==> config.mk <==
export PLATFORM = asap7
export DESIGN_NAME = rng_request_arbiter
export DESIGN_NICKNAME = d
export VERILOG_FILES = /design/src/rtl/rng_request_arbiter.sv
export SDC_FILE = /design/constraint.sdc
export NUM_CORES = 1
export LEC_CHECK = 0
export ABC_AREA = 0
export BUFFER_PORTS_ARGS = -buffer_cell BUFx2_ASAP7_75t_R
export CORE_ASPECT_RATIO = 1.5
export CORE_MARGIN = 1
export CORE_UTILIZATION = 55
export CORNER = BC
export CTS_BUF_LIST = BUFx8_ASAP7_75t_R BUFx16f_ASAP7_75t_R
export DETAILED_ROUTE_END_ITERATION = 8
export PLACE_DENSITY = 0.83
export SLEW_MARGIN = 40
export SYNTH_ARGS = -nofsm -noshare
export SYNTH_HDL_FRONTEND = slang
export SYNTH_SLANG_ARGS = --single-unit
==> constraint.sdc <==
# times in ps, capacitances in fF
create_clock -name clk_i -period 370 [get_ports clk_i]
set_input_delay 37 -clock clk_i [delete_from_list [all_inputs] [get_ports clk_i]]
set_output_delay 37 -clock clk_i [all_outputs]
set_load 2 [all_outputs]
==> src/rtl/rng_request_arbiter.sv <==
// Round-robin sequencer sharing one 4-bit LFSR bit source among NUM_REQ requesters.
// Each grant collects WORD_W successive LFSR bits (first bit ends up as MSB) and pulses valid.
module rng_request_arbiter #(
  parameter int         NUM_REQ  = 2,
  parameter int         WORD_W   = 4,
  parameter logic [3:0] SEED     = 4'b1010,
  parameter int         FREE_RUN = 1
) (
  input  logic               clk_i,
  input  logic               rst_i,
  input  logic [NUM_REQ-1:0] req_i,
  input  logic               reseed_i,
  output logic [NUM_REQ-1:0] gnt_o,
  output logic [NUM_REQ-1:0] valid_o,
  output logic [WORD_W-1:0]  rnd_word_o,
  output logic               lfsr_load_o,
  output logic [3:0]         lfsr_seed_o,
  output logic               lfsr_step_o,
  input  logic               lfsr_bit_i
);

  localparam int IDX_W = (NUM_REQ > 2) ? 2 : 1;
  localparam int CNT_W = (WORD_W > 1) ? $clog2(WORD_W) : 1;
  localparam logic FREE_RUN_B = (FREE_RUN != 0) ? 1'b1 : 1'b0;
  localparam logic [NUM_REQ-1:0] ONE_HOT = NUM_REQ'(1'b1);
  localparam logic [CNT_W-1:0] CNT_LAST = CNT_W'(WORD_W - 1);

  if (SEED == 4'b0000) begin : g_bad_seed
    $error("rng_request_arbiter: SEED of zero locks up the LFSR");
  end
  if (NUM_REQ < 2 || NUM_REQ > 4) begin : g_bad_num_req
    $error("rng_request_arbiter: NUM_REQ must be 2..4");
  end
  if (WORD_W < 1 || WORD_W > 8) begin : g_bad_word_w
    $error("rng_request_arbiter: WORD_W must be 1..8");
  end

  typedef enum logic [1:0] {
    S_INIT  = 2'd0,
    S_IDLE  = 2'd1,
    S_SHIFT = 2'd2,
    S_DONE  = 2'd3
  } state_t;

  state_t             state_q;
  logic [NUM_REQ-1:0] gnt_q;
  logic [NUM_REQ-1:0] valid_q;
  logic [WORD_W-1:0]  word_q;
  logic [WORD_W-1:0]  word_d;
  logic [CNT_W-1:0]   cnt_q;
  logic [IDX_W-1:0]   ptr_q;
  logic [IDX_W-1:0]   win_q;
  logic               pend_q;
  logic               load_q;
  logic               step_q;

  logic               win_found_s;
  logic [IDX_W-1:0]   win_idx_s;
  logic [IDX_W-1:0]   cand_s;

  // Rotating-priority search starting one past the last served requester.
  always_comb begin
    win_found_s = 1'b0;
    win_idx_s   = '0;
    cand_s      = '0;
    for (int k = 1; k <= NUM_REQ; k++) begin
      cand_s = IDX_W'((int'(ptr_q) + k) % NUM_REQ);
      if (!win_found_s && req_i[cand_s]) begin
        win_found_s = 1'b1;
        win_idx_s   = cand_s;
      end else begin
        win_found_s = win_found_s;
      end
    end
  end

  if (WORD_W == 1) begin : g_w1
    assign word_d = lfsr_bit_i;
  end else begin : g_wn
    logic [WORD_W-2:0] shift_q;
    assign word_d = {shift_q, lfsr_bit_i};

    // Holds the bits collected so far; the word is this plus the current LFSR bit.
    always_ff @(posedge clk_i) begin
      if (rst_i) begin
        shift_q <= '0;
      end else if (state_q == S_SHIFT) begin
        shift_q <= word_d[WORD_W-2:0];
      end else begin
        shift_q <= shift_q;
      end
    end
  end

  // Sequencer FSM with registered grant, valid, word and LFSR controls.
  always_ff @(posedge clk_i) begin
    if (rst_i) begin
      state_q <= S_INIT;
      gnt_q   <= '0;
      valid_q <= '0;
      word_q  <= '0;
      cnt_q   <= '0;
      ptr_q   <= IDX_W'(NUM_REQ - 1);
      win_q   <= '0;
      pend_q  <= 1'b0;
      load_q  <= 1'b1;
      step_q  <= 1'b0;
    end else begin
      valid_q <= '0;
      case (state_q)
        S_INIT: begin
          state_q <= S_IDLE;
          pend_q  <= reseed_i;
          load_q  <= 1'b0;
          step_q  <= FREE_RUN_B;
        end
        S_IDLE: begin
          // A pending or live reseed wins over any request.
          if (reseed_i || pend_q) begin
            state_q <= S_INIT;
            pend_q  <= 1'b0;
            load_q  <= 1'b1;
            step_q  <= 1'b0;
          end else if (win_found_s) begin
            state_q <= S_SHIFT;
            gnt_q   <= ONE_HOT << win_idx_s;
            win_q   <= win_idx_s;
            cnt_q   <= '0;
            load_q  <= 1'b0;
            step_q  <= 1'b1;
          end else begin
            load_q  <= 1'b0;
            step_q  <= FREE_RUN_B;
          end
        end
        S_SHIFT: begin
          pend_q <= pend_q | reseed_i;
          cnt_q  <= cnt_q + CNT_W'(1'b1);
          if (cnt_q == CNT_LAST) begin
            state_q <= S_DONE;
            word_q  <= word_d;
            valid_q <= gnt_q;
            step_q  <= FREE_RUN_B;
          end else begin
            step_q  <= 1'b1;
          end
        end
        S_DONE: begin
          state_q <= S_IDLE;
          gnt_q   <= '0;
          ptr_q   <= win_q;
          pend_q  <= pend_q | reseed_i;
          step_q  <= FREE_RUN_B;
        end
        default: begin
          state_q <= S_INIT;
          gnt_q   <= '0;
          load_q  <= 1'b1;
          step_q  <= 1'b0;
        end
      endcase
    end
  end

  assign gnt_o       = gnt_q;
  assign valid_o     = valid_q;
  assign rnd_word_o  = word_q;
  assign lfsr_load_o = load_q;
  assign lfsr_step_o = step_q;
  assign lfsr_seed_o = SEED;

endmodule

Word-level counts from Yosys, hierarchy flattened:

Index checks and enable logic that the tools add are counted.
Widths: inputs -> output; s select.

* bits in registers: 20
* bits of input ports: 6

* order comparisons: 2
* add/subtract/negate cells: 3
* shift operators: 1
* bitwise operators: 4
* eq/ne operators: 9
* reductions and logical operators: 16
* muxes and demuxes: 24

Operators by type and width (number)
* $mux 2: 7
* $mux 1: 11
* $reduce_and 3->1: 3
* $pmux 2 s2: 2
* $eq 2x2->1 const B: 3
* $ne 2x2->1 const B: 3
* $pmux 2 s3: 1
* $reduce_bool 2->1: 3
* $reduce_or 3->1: 2
* $lt 1x2->1 const B: 2
* $pmux 1 s2: 2
* $reduce_and 2->1: 2
* $reduce_or 2->1: 2
* $ne 3x3->1 const B: 1
* $not 1->1: 3
* $pmux 1 s3: 1
* $add 1x1->1 const B: 2
* $add 2x1->2 const B: 1
* $eq 2x1->1 const B: 1
* $logic_not 2->1: 1
* $ne 2x1->1 const B: 1
* $shl 1x1->2 const A: 1
* $logic_and 1x1->1: 1
* $logic_not 1->1: 1
* 2 further kinds: 2

Longest topological paths before layout:

Gate-level depths: netlist of run 1.

* word-level depth: 11
* mapped depth: 6
* depth with buffers taken out: 4

Worst setup path after synthesis of run 1:

No wires, ideal clock.

* path type: register -> register
* start point: register cnt_q[1]
* end point: register valid_q[1], in the netlist valid_o[1]
* slack: 222.3 ps
* buffers on the path: 1
* stages on the path, launching flop included: 6
* clock period less this slack: 147.7 ps
* library setup time: 14.9 ps
* data arrival time: 132.8 ps
* path through: DFFHQNx1 -> OR2x2 -> OR3x1 -> BUFx6f -> OR3x1 -> INVx2

* cells in the longest elaborated chain, start to end: 3

RTL lines
* from (decl): RTL line 50 `logic [CNT_W-1:0] cnt_q;`
* from (signal assigned): RTL line 138 `cnt_q <= cnt_q + CNT_W'(1'b1);`
* $eq 2x2->1: RTL line 139 `if (cnt_q == CNT_LAST) begin`
* $not 1->1 (no line)
* $reduce_or 3->1 (no line)
* to (signal assigned): RTL line 142 `valid_q <= gnt_q;`
* to (decl): RTL line 47 `logic [NUM_REQ-1:0] valid_q;`

No other way between the ends.
A chain may end at the register's enable or synchronous reset.

Final worst setup path of run 1:

* start point: register state_q[1]
* end point: register word_q[2], in the netlist rnd_word_o[2]

* cells in the longest elaborated chain, start to end: 2

RTL lines
* from (decl): RTL line 45 `state_t state_q;`
* from (signal assigned): RTL line 98 `state_q <= S_INIT;`
* from (signal assigned): RTL line 112 `state_q <= S_IDLE;`
* from (signal assigned): RTL line 120 `state_q <= S_INIT;`
* $eq 2x2->1: RTL line 110 `case (state_q)`
* $reduce_and 2->1 (no line)
* to (signal assigned): RTL line 141 `word_q <= word_d;`
* to (decl): RTL line 48 `logic [WORD_W-1:0] word_q;`

No other way between the ends.

==> results of run 1 <==
==> logic make-up (layout without fill, tap and decap cells) <==
family	count (synthesis)	count (layout)	share of synthesized area
buf+inv	30	38	0.148
compound gates	28	28	0.240
simple gates	24	24	0.160
flops	20	20	0.433
other cells	2	4	0.00649
xor+xnor	1	1	0.0119
==> worst max-delay path, cell delays in order (launching register included) <==
cell and delay, ps:
DFFHQNx1 69, OR3x1 54, NAND2x1 14, OA211x2 21
==> power by group <==
group | internal (mW) | total [mW] | switching [mW] | leakage (nW)
Clock | 0.0368 | 0.0613 | 0.0245 | 0.457
Combinational | 0.0110 | 0.0242 | 0.0132 | 5.36
Sequential | 0.0875 | 0.0928 | 0.00531 | 3.21
==> path summary, 6_finish.rpt <==
check | start | end | cells after the start
setup reg to reg | state_q[1] | rnd_word_o[2] | 3
setup / recovery | state_q[1] | rnd_word_o[2] | 3
hold / removal | rst_i | state_q[0] | 2
hold reg to reg | lfsr_load_o | lfsr_load_o | 1
==> final cells by class <==
cell class                 instances  share of cell area
inverter                          20              0.0650
timing repair buffer              15              0.0707
clock buffer                       3              0.0339
multi-input combinational         53               0.359
sequential                        20               0.377
tap                               44              0.0829
tie                                4              0.0113
==> synthesized netlist by cell type, drive strengths merged <==
cell and n:
AND2 4, AND3 4, AO21 3, AOI21 5, AOI211 1, BUF 10
DFFHQN 20, INV 20, NAND2 8, OA21 4, OA211 9, OA22 1
OAI21 4, OAI22 1, OR2 1, OR3 5, OR4 1, OR5 1
TIEHI 1, TIELO 1, XNOR2 1
==> sequential cells by signal (all words and copies together), names as in the netlist, 2 cells and up <==
signal	count
rnd_word_o	4
valid_o	2
gnt_o	2
state_q	2
cnt_q	2
g_wn.shift_q	3
==> metrics by stage <==
| stage | setup WS, ps | instances | area [sq um] |
|---|---|---|---|
| CTS | 203 | 159 | 15.5 |
| floorplan | 222 | 107 | 13.6 |
| global placement | 200 | 156 | 14.9 |
| finish | 202 | 159 | 15.5 |
| global route | 197 | 159 | 15.5 |
| detailed placement | 198 | 156 | 14.9 |
==> per-layer routing <==
metal	vias to the layer above	track usage	wire (microns)
M1	353	-	-
M2	455	0.0928	65
M3	43	0.129	117
M4	13	0.0315	19
M5	0	0.0264	6
M6	0	0	0
M7	-	0	0
==> impl_results.md, run 1 <==
* Final core utilization at 0.652
* Synth-to-layout area growth at 14.8%
* Critical path startpoint category: flop
* Inserted Clock Buffers at 3
* Syn. warnings at 1
* Leading area contributor after synthesis: DFFHQNx1
* RSZ-0062 raised after global routing: false
* Die Area at between 40 and 50 sq um
* Worst-path clk slew at 11 ps
* Yosys top cell area share at 0.433
* Register area share after synthesis at 0.433
* Mapped Area at approximately 13 sq um
* Status: finished, final reports clean
* Antenna-violating nets left at 0
* Peak fanout along the critical path at 11
* Horiz. Die Dim at ~6.0 microns
* CTS tree: built
* CP arrival at about 190 ps
* Final Max Tran Viols at 0
* Iteration count of the initial detailed-routing pass at 3
* Clk_skew at 1.41 ps
* Core area at approximately 24 sq um
* WS Path Type: reg -> reg
* Clock sink total at 20
* Synthesized flop and latch total at 20
* Register area at 5.83 sq um
* Cells after Synth at 105
* Port Buffers at 15
* Final min period at around 170 ps
* Max Freq at a little under 6000 MHz
* Global-route wire length before repair at about 350 microns
* Diode count at 0
* CP endpoint kind: flop
* RD Place Congestion at 0.490
* Final setup fails at 0
* Most frequent cells in the layout: DFFHQNx1, INVx1, BUFx2
* Die Y at about 8 microns
* Layout Nets at between 100 and 150
* Layout fillers at approximately 130
* Wire per inst at 1.31 microns
* Cell Pwr Density at roughly 12,000 mW/mm^2
* Mapped Avg Cell Area at 0.128 sq um
* P_leak at 9.03 nW
* Post-detail-place hpwl at 170 microns
* Most common cell after layout, fill and taps aside: DFFHQNx1
* Worst Tran Pin Value at 84.3 ps
* Residual DRC at 0
* H-Tree Depth at 1
* Hold-fix buffers at CTS at 0
* Reg-to-reg slack, setup at between 200 and 250 ps
* Largest net degree at the start of global routing at 13
* Vias in the first global route at 836
* Post-CTS Setup Bufs at 0
* # rows at 22
* Root buf cell: BUFx8
* DRT iter0 DRCs at 4
* Max VDD drop at 4.44 mV
* Largest cells by area after synthesis: DFFHQNx1, OA211x2, INVx1
* Final period util at 0.453
* Share of cells above drive strength 1 at 0.365
* Final Hold Viols at 0
* GRT Resource Usage Total at 0.0579
* Max-Cap Viols at 0
* Setup TNS at 0 ps
* Multi-input gate area in the final layout at 5.55 sq um
* Vias per std cell at 5.43
* Slew HR at 0.737
* Deepest clock path buffer count at 2
* Total wire length at 209 microns
* Total power at 178 uW
* Netlist cell types at 27
* Gr ovfl total at 0
* Initial core utilization at 0.568
* # IOs at 20
* Via count at 864
* Worst Path Required at around 400 ps
* Hold Slack at 18.4 ps
* Hold Path Class: in -> reg
* Clock latency on the worst-skew pair at 34 ps
* Post-cts sizing count at 0
Note: power is estimated with default switching activity, not from simulation.
==> run 2: changes to the inputs <==
--- a/config.mk
+++ b/config.mk
@@ -9,11 +9,11 @@
 export BUFFER_PORTS_ARGS = -buffer_cell BUFx2_ASAP7_75t_R
 export CORE_ASPECT_RATIO = 1.5
 export CORE_MARGIN = 1
-export CORE_UTILIZATION = 55
+export CORE_UTILIZATION = 54
 export CORNER = BC
 export CTS_BUF_LIST = BUFx8_ASAP7_75t_R BUFx16f_ASAP7_75t_R
 export DETAILED_ROUTE_END_ITERATION = 8
-export PLACE_DENSITY = 0.83
+export PLACE_DENSITY = 0.82
 export SLEW_MARGIN = 40
 export SYNTH_ARGS = -nofsm -noshare
 export SYNTH_HDL_FRONTEND = slang
==> constraint.sdc (replaced) <==
# times in ps, capacitances in fF
create_clock -name clk_i -period 165 [get_ports clk_i]
set_input_delay 16.5 -clock clk_i [delete_from_list [all_inputs] [get_ports clk_i]]
set_output_delay 16.5 -clock clk_i [all_outputs]
set_load 2 [all_outputs]
==> run 2 against run 1 <==
Hold slack worse by 13 ps. Register-to-register slack got worse by 190 ps. Clock power rose by 130%. Cell area increased by 3.3%. Largest power group unchanged. Sequential cell count is the same. Power up 130%. Die area is 1.3% higher. Final cell count grew 3.8%. Sequential share of layout area down 1.2 points.
==> impl_results.md, run 2 (synthesis results as in run 1) <==
* CTS tree: built
* Final Max Tran Viols at 0 (unchanged)
* Root buf cell: BUFx8
* Residual DRC at 0 (unchanged)
* Die Y at 8.12 microns (+0.71%)
* Layout fillers at 145 (+14%)
* Final min period at 148 ps (-19.5 ps)
* CP arrival at 174 ps (-19 ps)
* Post-CTS Setup Bufs at 0 (unchanged)
* Worst Path Required at 191 ps (-205 ps)
* Inst Count DP at 161 (+3.2%)
* Largest net degree at the start of global routing at 13 (unchanged)
* Via count at 877 (+1.5%)
* Share of cells above drive strength 1 at 0.397 (+0.0315)
* Port Buffers at 15 (unchanged)
* Place WS at 12.4 ps (-185 ps)
* Core area at 24.1 sq um (+1.4%)
* Total wire length at 212 microns (+1.4%)
* Vias per std cell at 5.32 (-2.2%)
* Status: finished, final reports clean
* Diode count at 0 (unchanged)
* Hold Path Class: in -> reg
* Wire per inst at 1.28 microns (-2.3%)
* Critical path startpoint category: flop
* Final setup fails at 0 (unchanged)
* Hold_sp: lfsr_bit_i
* Horiz. Die Dim at 6.08 microns (+0.63%)
* Cell Pwr Density at 25,400 mW/mm^2 (+120%)
* Deepest clock path buffer count at 2 (unchanged)
* P_leak at 9.72 nW (+7.6%)
* Peak fanout along the critical path at 11 (unchanged)
* GRT Resource Usage Total at 0.0595 (+0.00155)
* R2R depth at 4 (+1)
* Gr ovfl total at 0 (unchanged)
* Inserted Clock Buffers at 3 (unchanged)
* Clock sink total at 20 (unchanged)
* Final setup margin at 16.9 ps (-186 ps)
* Max-Cap Viols at 0 (unchanged)
* Max FFs per register at 4 (unchanged)
* Worst hold stages at 2 (unchanged)
* Register area at 5.83 sq um (unchanged)
* Worst-path clk slew at 11 ps (about the same)
* Reg-to-Reg End: rnd_word_o[2]
* Global-route wire length before repair at 366 microns (+5.2%)
* Clock latency on the worst-skew pair at 34 ps (about the same)
* Synth-to-layout area growth at 18.6%
* Worst r2r src: state_q[0]
* Most frequent cells in the layout: DFFHQNx1, INVx1, BUFx2
* Max VDD drop at 9.99 mV (+120%)
* Final period util at 0.897 (+0.445)
* Reg-to-reg slack, setup at 17 ps (-186 ps)
* # rows at 22 (unchanged)
* Max Freq at 6750 MHz (+13%)
* RSZ-0062 raised after global routing: false
* CP endpoint kind: flop
* H-Tree Depth at 1 (unchanged)
* DRT iter0 DRCs at 9 (+5)
* Die Area at 49.3 sq um (+1.3%)
* Clk_skew at 1.50 ps (+0.0891 ps)
* WS Path Type: reg -> reg
* Layout Nets at 129 (+4.9%)
* Most common cell after layout, fill and taps aside: DFFHQNx1
* Antenna-violating nets left at 0 (unchanged)
* Slew HR at 0.806 (+0.0695)
* Hold Path End: rnd_word_o[0]
* Final Instance Count excl. Fillers at 165 (+3.8%)
* Setup TNS at 0 ps (unchanged)
* Initial core utilization at 0.560 (-0.00757)
* # IOs at 20 (unchanged)
* Final Hold Viols at 0 (unchanged)
* Post-detail-place hpwl at 172 microns (+1.0%)
* Multi-input gate area in the final layout at 5.55 sq um (unchanged)
* Worst Tran Pin Value at 62.0 ps (-22.2 ps)
* RD Place Congestion at 0.495 (+1.0%)
* Iteration count of the initial detailed-routing pass at 2 (-1)
* Vias in the first global route at 862 (+3.1%)
run 2: area by class of cell:
class,instances,area share
clock buffers,3,0.0328
multi-input cells,53,0.348
tie cells,4,0.0109
repair buffers,21,0.100
well taps,44,0.0803
flip-flops and latches,20,0.365
inverters,20,0.0630
run 2: per-layer routing:
metal  vias up  track usage  wire (microns)  part of all wire
M7           -            0               0                 0
M6           0            0               0                 0
M5           0       0.0320              13             0.061
M4          16       0.0196              12             0.057
M3          30        0.131             117              0.55
M2         466        0.105              69              0.33
M1         365            -               -                 -
run 2: how the worst max path moves through the flow:
stage                    start  cells after the start  slack [ps]       endpoint
floorplan             cnt_q[1]                      5          17     valid_o[1]
global placement    state_q[0]                      4          15     valid_o[0]
detailed placement  state_q[0]                      4          12     valid_o[0]
CTS                 state_q[0]                      4          18  rnd_word_o[2]
global route        state_q[0]                      4          12  rnd_word_o[2]
finish              state_q[0]                      4          17  rnd_word_o[2]
run 2: worst max-delay path, stage by stage, from the launching register on:
cell,delay [ps]
DFFHQNx1,50
INVx6,10
OR3x1,43
NAND2x1,14
OA211x2,21
run 2: what timing repair did:
item / CTS / global route
hold buffers: 1 / 0
resized for setup: 0 / 0
endpoints found under the hold margin: 3 / 0
run 2: where the power goes:
group	internal, mW	switching (mW)	leakage, nW
clock network	0.0826	0.0560	0.457
logic	0.0282	0.0356	6.05
registers	0.196	0.00660	3.21
run 2: metrics by stage:
stage	total power [mW]	hold slack [ps]	utilization	cell area, sq um
floorplan	0.264	24.1	-	13.6
global placement	0.271	34.7	0.639	15.4
detailed placement	0.272	34.8	0.639	15.4
CTS	0.406	5.10	0.664	16.0
global route	0.416	4.72	0.664	16.0
finish	0.405	4.96	0.664	16.0
==> run 3: changes to the inputs <==
--- a/config.mk
+++ b/config.mk
@@ -6,8 +6,8 @@
 export NUM_CORES = 1
 export LEC_CHECK = 0
 export ABC_AREA = 0
+export ABC_CLOCK_PERIOD_IN_PS = 165
 export BUFFER_PORTS_ARGS = -buffer_cell BUFx2_ASAP7_75t_R
-export CORE_ASPECT_RATIO = 1.5
 export CORE_MARGIN = 1
 export CORE_UTILIZATION = 54
 export CORNER = BC
==> run 3 against run 2 <==
Register-to-register slack about the same. Clock skew shrank 0.057 ps. Count of clock-buffer cells in the layout is 1 higher. Largest cell class unchanged. Largest power group unchanged.
==> impl_results.md, run 3 (synthesis results as in run 1) <==
* Status: finished, final reports clean
* Internal at 334 uW (+8.7%)
* Cell Pwr Density at 27,400 mW/mm^2 (+7.9%)
* Root buf cell: BUFx8
* Inst Count DP at 153 (-5.0%)
* Peak fanout along the critical path at 11 (unchanged)
* Hold Path Class: in -> reg
* Reg power frac at 0.467 (-0.033)
* Comb pwr share at 0.143 (-0.014)
* Final setup margin at 16.3 ps (-0.599 ps)
* Share of cells above drive strength 1 at 0.402 (+0.00495)
* Synth-to-layout area growth at 18.2%
* Worst Path Required at 192 ps (about the same)
* WS Path Type: reg -> reg
* Psw at 102 uW (+3.7%)
* CP arrival at 176 ps (+2 ps)
* DRT iter0 DRCs at 17 (+8)
* GR Util M3 at 0.108 (-0.0228)
* Layer with the highest usage: M2
* Final Instance Count excl. Fillers at 158 (-4.2%)
* Routed M2 length at 81 microns (+17%)
* P_leak at 9.87 nW (+1.6%)
* Layout Nets at 129 (unchanged)
* Most frequent cells in the layout: DFFHQNx1, INVx1, BUFx2
* Vias per std cell at 5.59 (+5.1%)
* Final period util at 0.901 (+0.00363)
* Max FFs per register at 4 (unchanged)
* Most common cell after layout, fill and taps aside: DFFHQNx1
* Final setup fails at 0 (unchanged)
* Antenna-violating nets left at 0 (unchanged)
* # rows at 18 (-18%)
* Clk_skew at 1.44 ps (-0.0567 ps)
* Routed length on M4 at 16 microns (+33%)
* Wire per inst at 1.27 microns (-1.5%)
* CTS tree: built
* Setup TNS at 0 ps (unchanged)
* Post-detail-place hpwl at 155 microns (-9.7%)
* CP endpoint kind: flop
* Hold Slack at 4.35 ps (-0.606 ps)
* Gr ovfl total at 0 (unchanged)
* Post-CTS Setup Bufs at 0 (unchanged)
* RD Place Congestion at 0.478 (-3.5%)
* Final core utilization at 0.659 (-0.00482)
* Inserted Clock Buffers at 3 (unchanged)
* Initial core utilization at 0.558 (-0.00202)
* Switching share of power at 0.234 (-0.00859)
* Via count at 883 (+0.68%)
* GRT Resource Usage Total at 0.0579 (-0.00162)
* Crit path largest cell delay at 51 ps (about the same)
* Worst-path clk slew at 12 ps (about the same)
* Port Buffers at 15 (unchanged)
* Max Freq at 6730 MHz (-0.40%)
* Slew HR at 0.804 (-0.00192)
* Residual DRC at 0 (unchanged)
* Reg-to-reg slack, setup at 16 ps (about the same)
* H-Tree Depth at 1 (unchanged)
* Global-route wire length before repair at 365 microns (-0.27%)
* Deepest clock path buffer count at 2 (unchanged)
* CP top delay family: simple AND/OR/NAND/NOR gates
* Clock latency on the worst-skew pair at 34 ps (about the same)
* Final min period at 149 ps (+0.599 ps)
* Iteration count of the initial detailed-routing pass at 2 (unchanged)
* M3 WL at 92 microns (-21%)
* Max VDD drop at 11.7 mV (+17%)
* WP buf/inv at 2 (+1)
* RSZ-0062 raised after global routing: false
* # IOs at 20 (unchanged)
* Largest net degree at the start of global routing at 13 (unchanged)
* M2 Use GR at 0.120 (+0.0150)
* Crit path cell chain: INVx6, OR3x1, OR3x2, INVx1
* Placed inst area at 15.1 sq um (-1.5%)
* Total power at 436 uW (+7.5%)
* Worst path slowest cell: DFFHQNx1
* Post-route cell area at 15.9 sq um (-0.36%)
* Die Area at 48.9 sq um (-0.85%)
* Final Hold Viols at 0 (unchanged)
* Clock sink total at 20 (unchanged)
* Max-Cap Viols at 0 (unchanged)
* Clock power share at 0.389 (+0.047)
* Total wire length at 200 microns (-5.7%)
* Vias in the first global route at 875 (+1.5%)
* Final Max Tran Viols at 0 (unchanged)
* Place WS at 12.8 ps (+0.403 ps)
* Grt M4 use at 0.0219 (+0.00226)
* Diode count at 0 (unchanged)
* Core area at 24.1 sq um (+0.36%)
* Critical path startpoint category: flop
* Horiz. Die Dim at 6.99 microns (+15%)
* Worst Tran Pin Value at 62.6 ps (+0.615 ps)
* Die Y at 6.99 microns (-14%)
## run 3: power by group through the flow
stage / sequential, mW / combinational [mW] / clock (mW)
global placement: 0.209 / 0.0618 / 0
global route: 0.204 / 0.0655 / 0.176
finish: 0.204 / 0.0624 / 0.170
CTS: 0.204 / 0.0627 / 0.171
floorplan: 0.207 / 0.0569 / 0
detailed placement: 0.209 / 0.0619 / 0
## run 3: layout make-up
cell class | instances | area (sq um)
fillers | 146 | 8.22
flip-flops and latches | 20 | 5.83
multi-input cells | 53 | 5.55
repair buffers | 21 | 1.60
well taps | 36 | 1.05
inverters | 20 | 1.01
clock buffers | 4 | 0.700
tie cells | 4 | 0.175
## run 3: layer usage
| layer | up-vias | part of all wire |
|---|---|---|
| M1 | 366 | - |
| M2 | 453 | 0.41 |
| M3 | 49 | 0.46 |
| M4 | 15 | 0.080 |
| M5 | 0 | 0.055 |
| M6 | 0 | 0 |
| M7 | - | 0 |
## run 3: worst paths after layout
| path | startpoint | endpoint | depth (start not counted) |
|---|---|---|---|
| setup reg to reg | state_q[0] | valid_o[0] | 4 |
| hold reg to reg | lfsr_load_o | lfsr_load_o | 1 |
| hold / removal | lfsr_bit_i | rnd_word_o[0] | 2 |
| setup / recovery | state_q[0] | valid_o[0] | 4 |
## run 3: what timing repair did
| action | in CTS | in global routing |
|---|---|---|
| hold buffers | 1 | 0 |
| resized for setup | 0 | 0 |
| hold endpoints to repair | 4 | 0 |
## run 3: worst register-to-register path, stage delays in order (launching register included)
cell and delay (ps):
DFFHQNx1 51, INVx6 10, OR3x1 43, OR3x2 31
INVx1 6
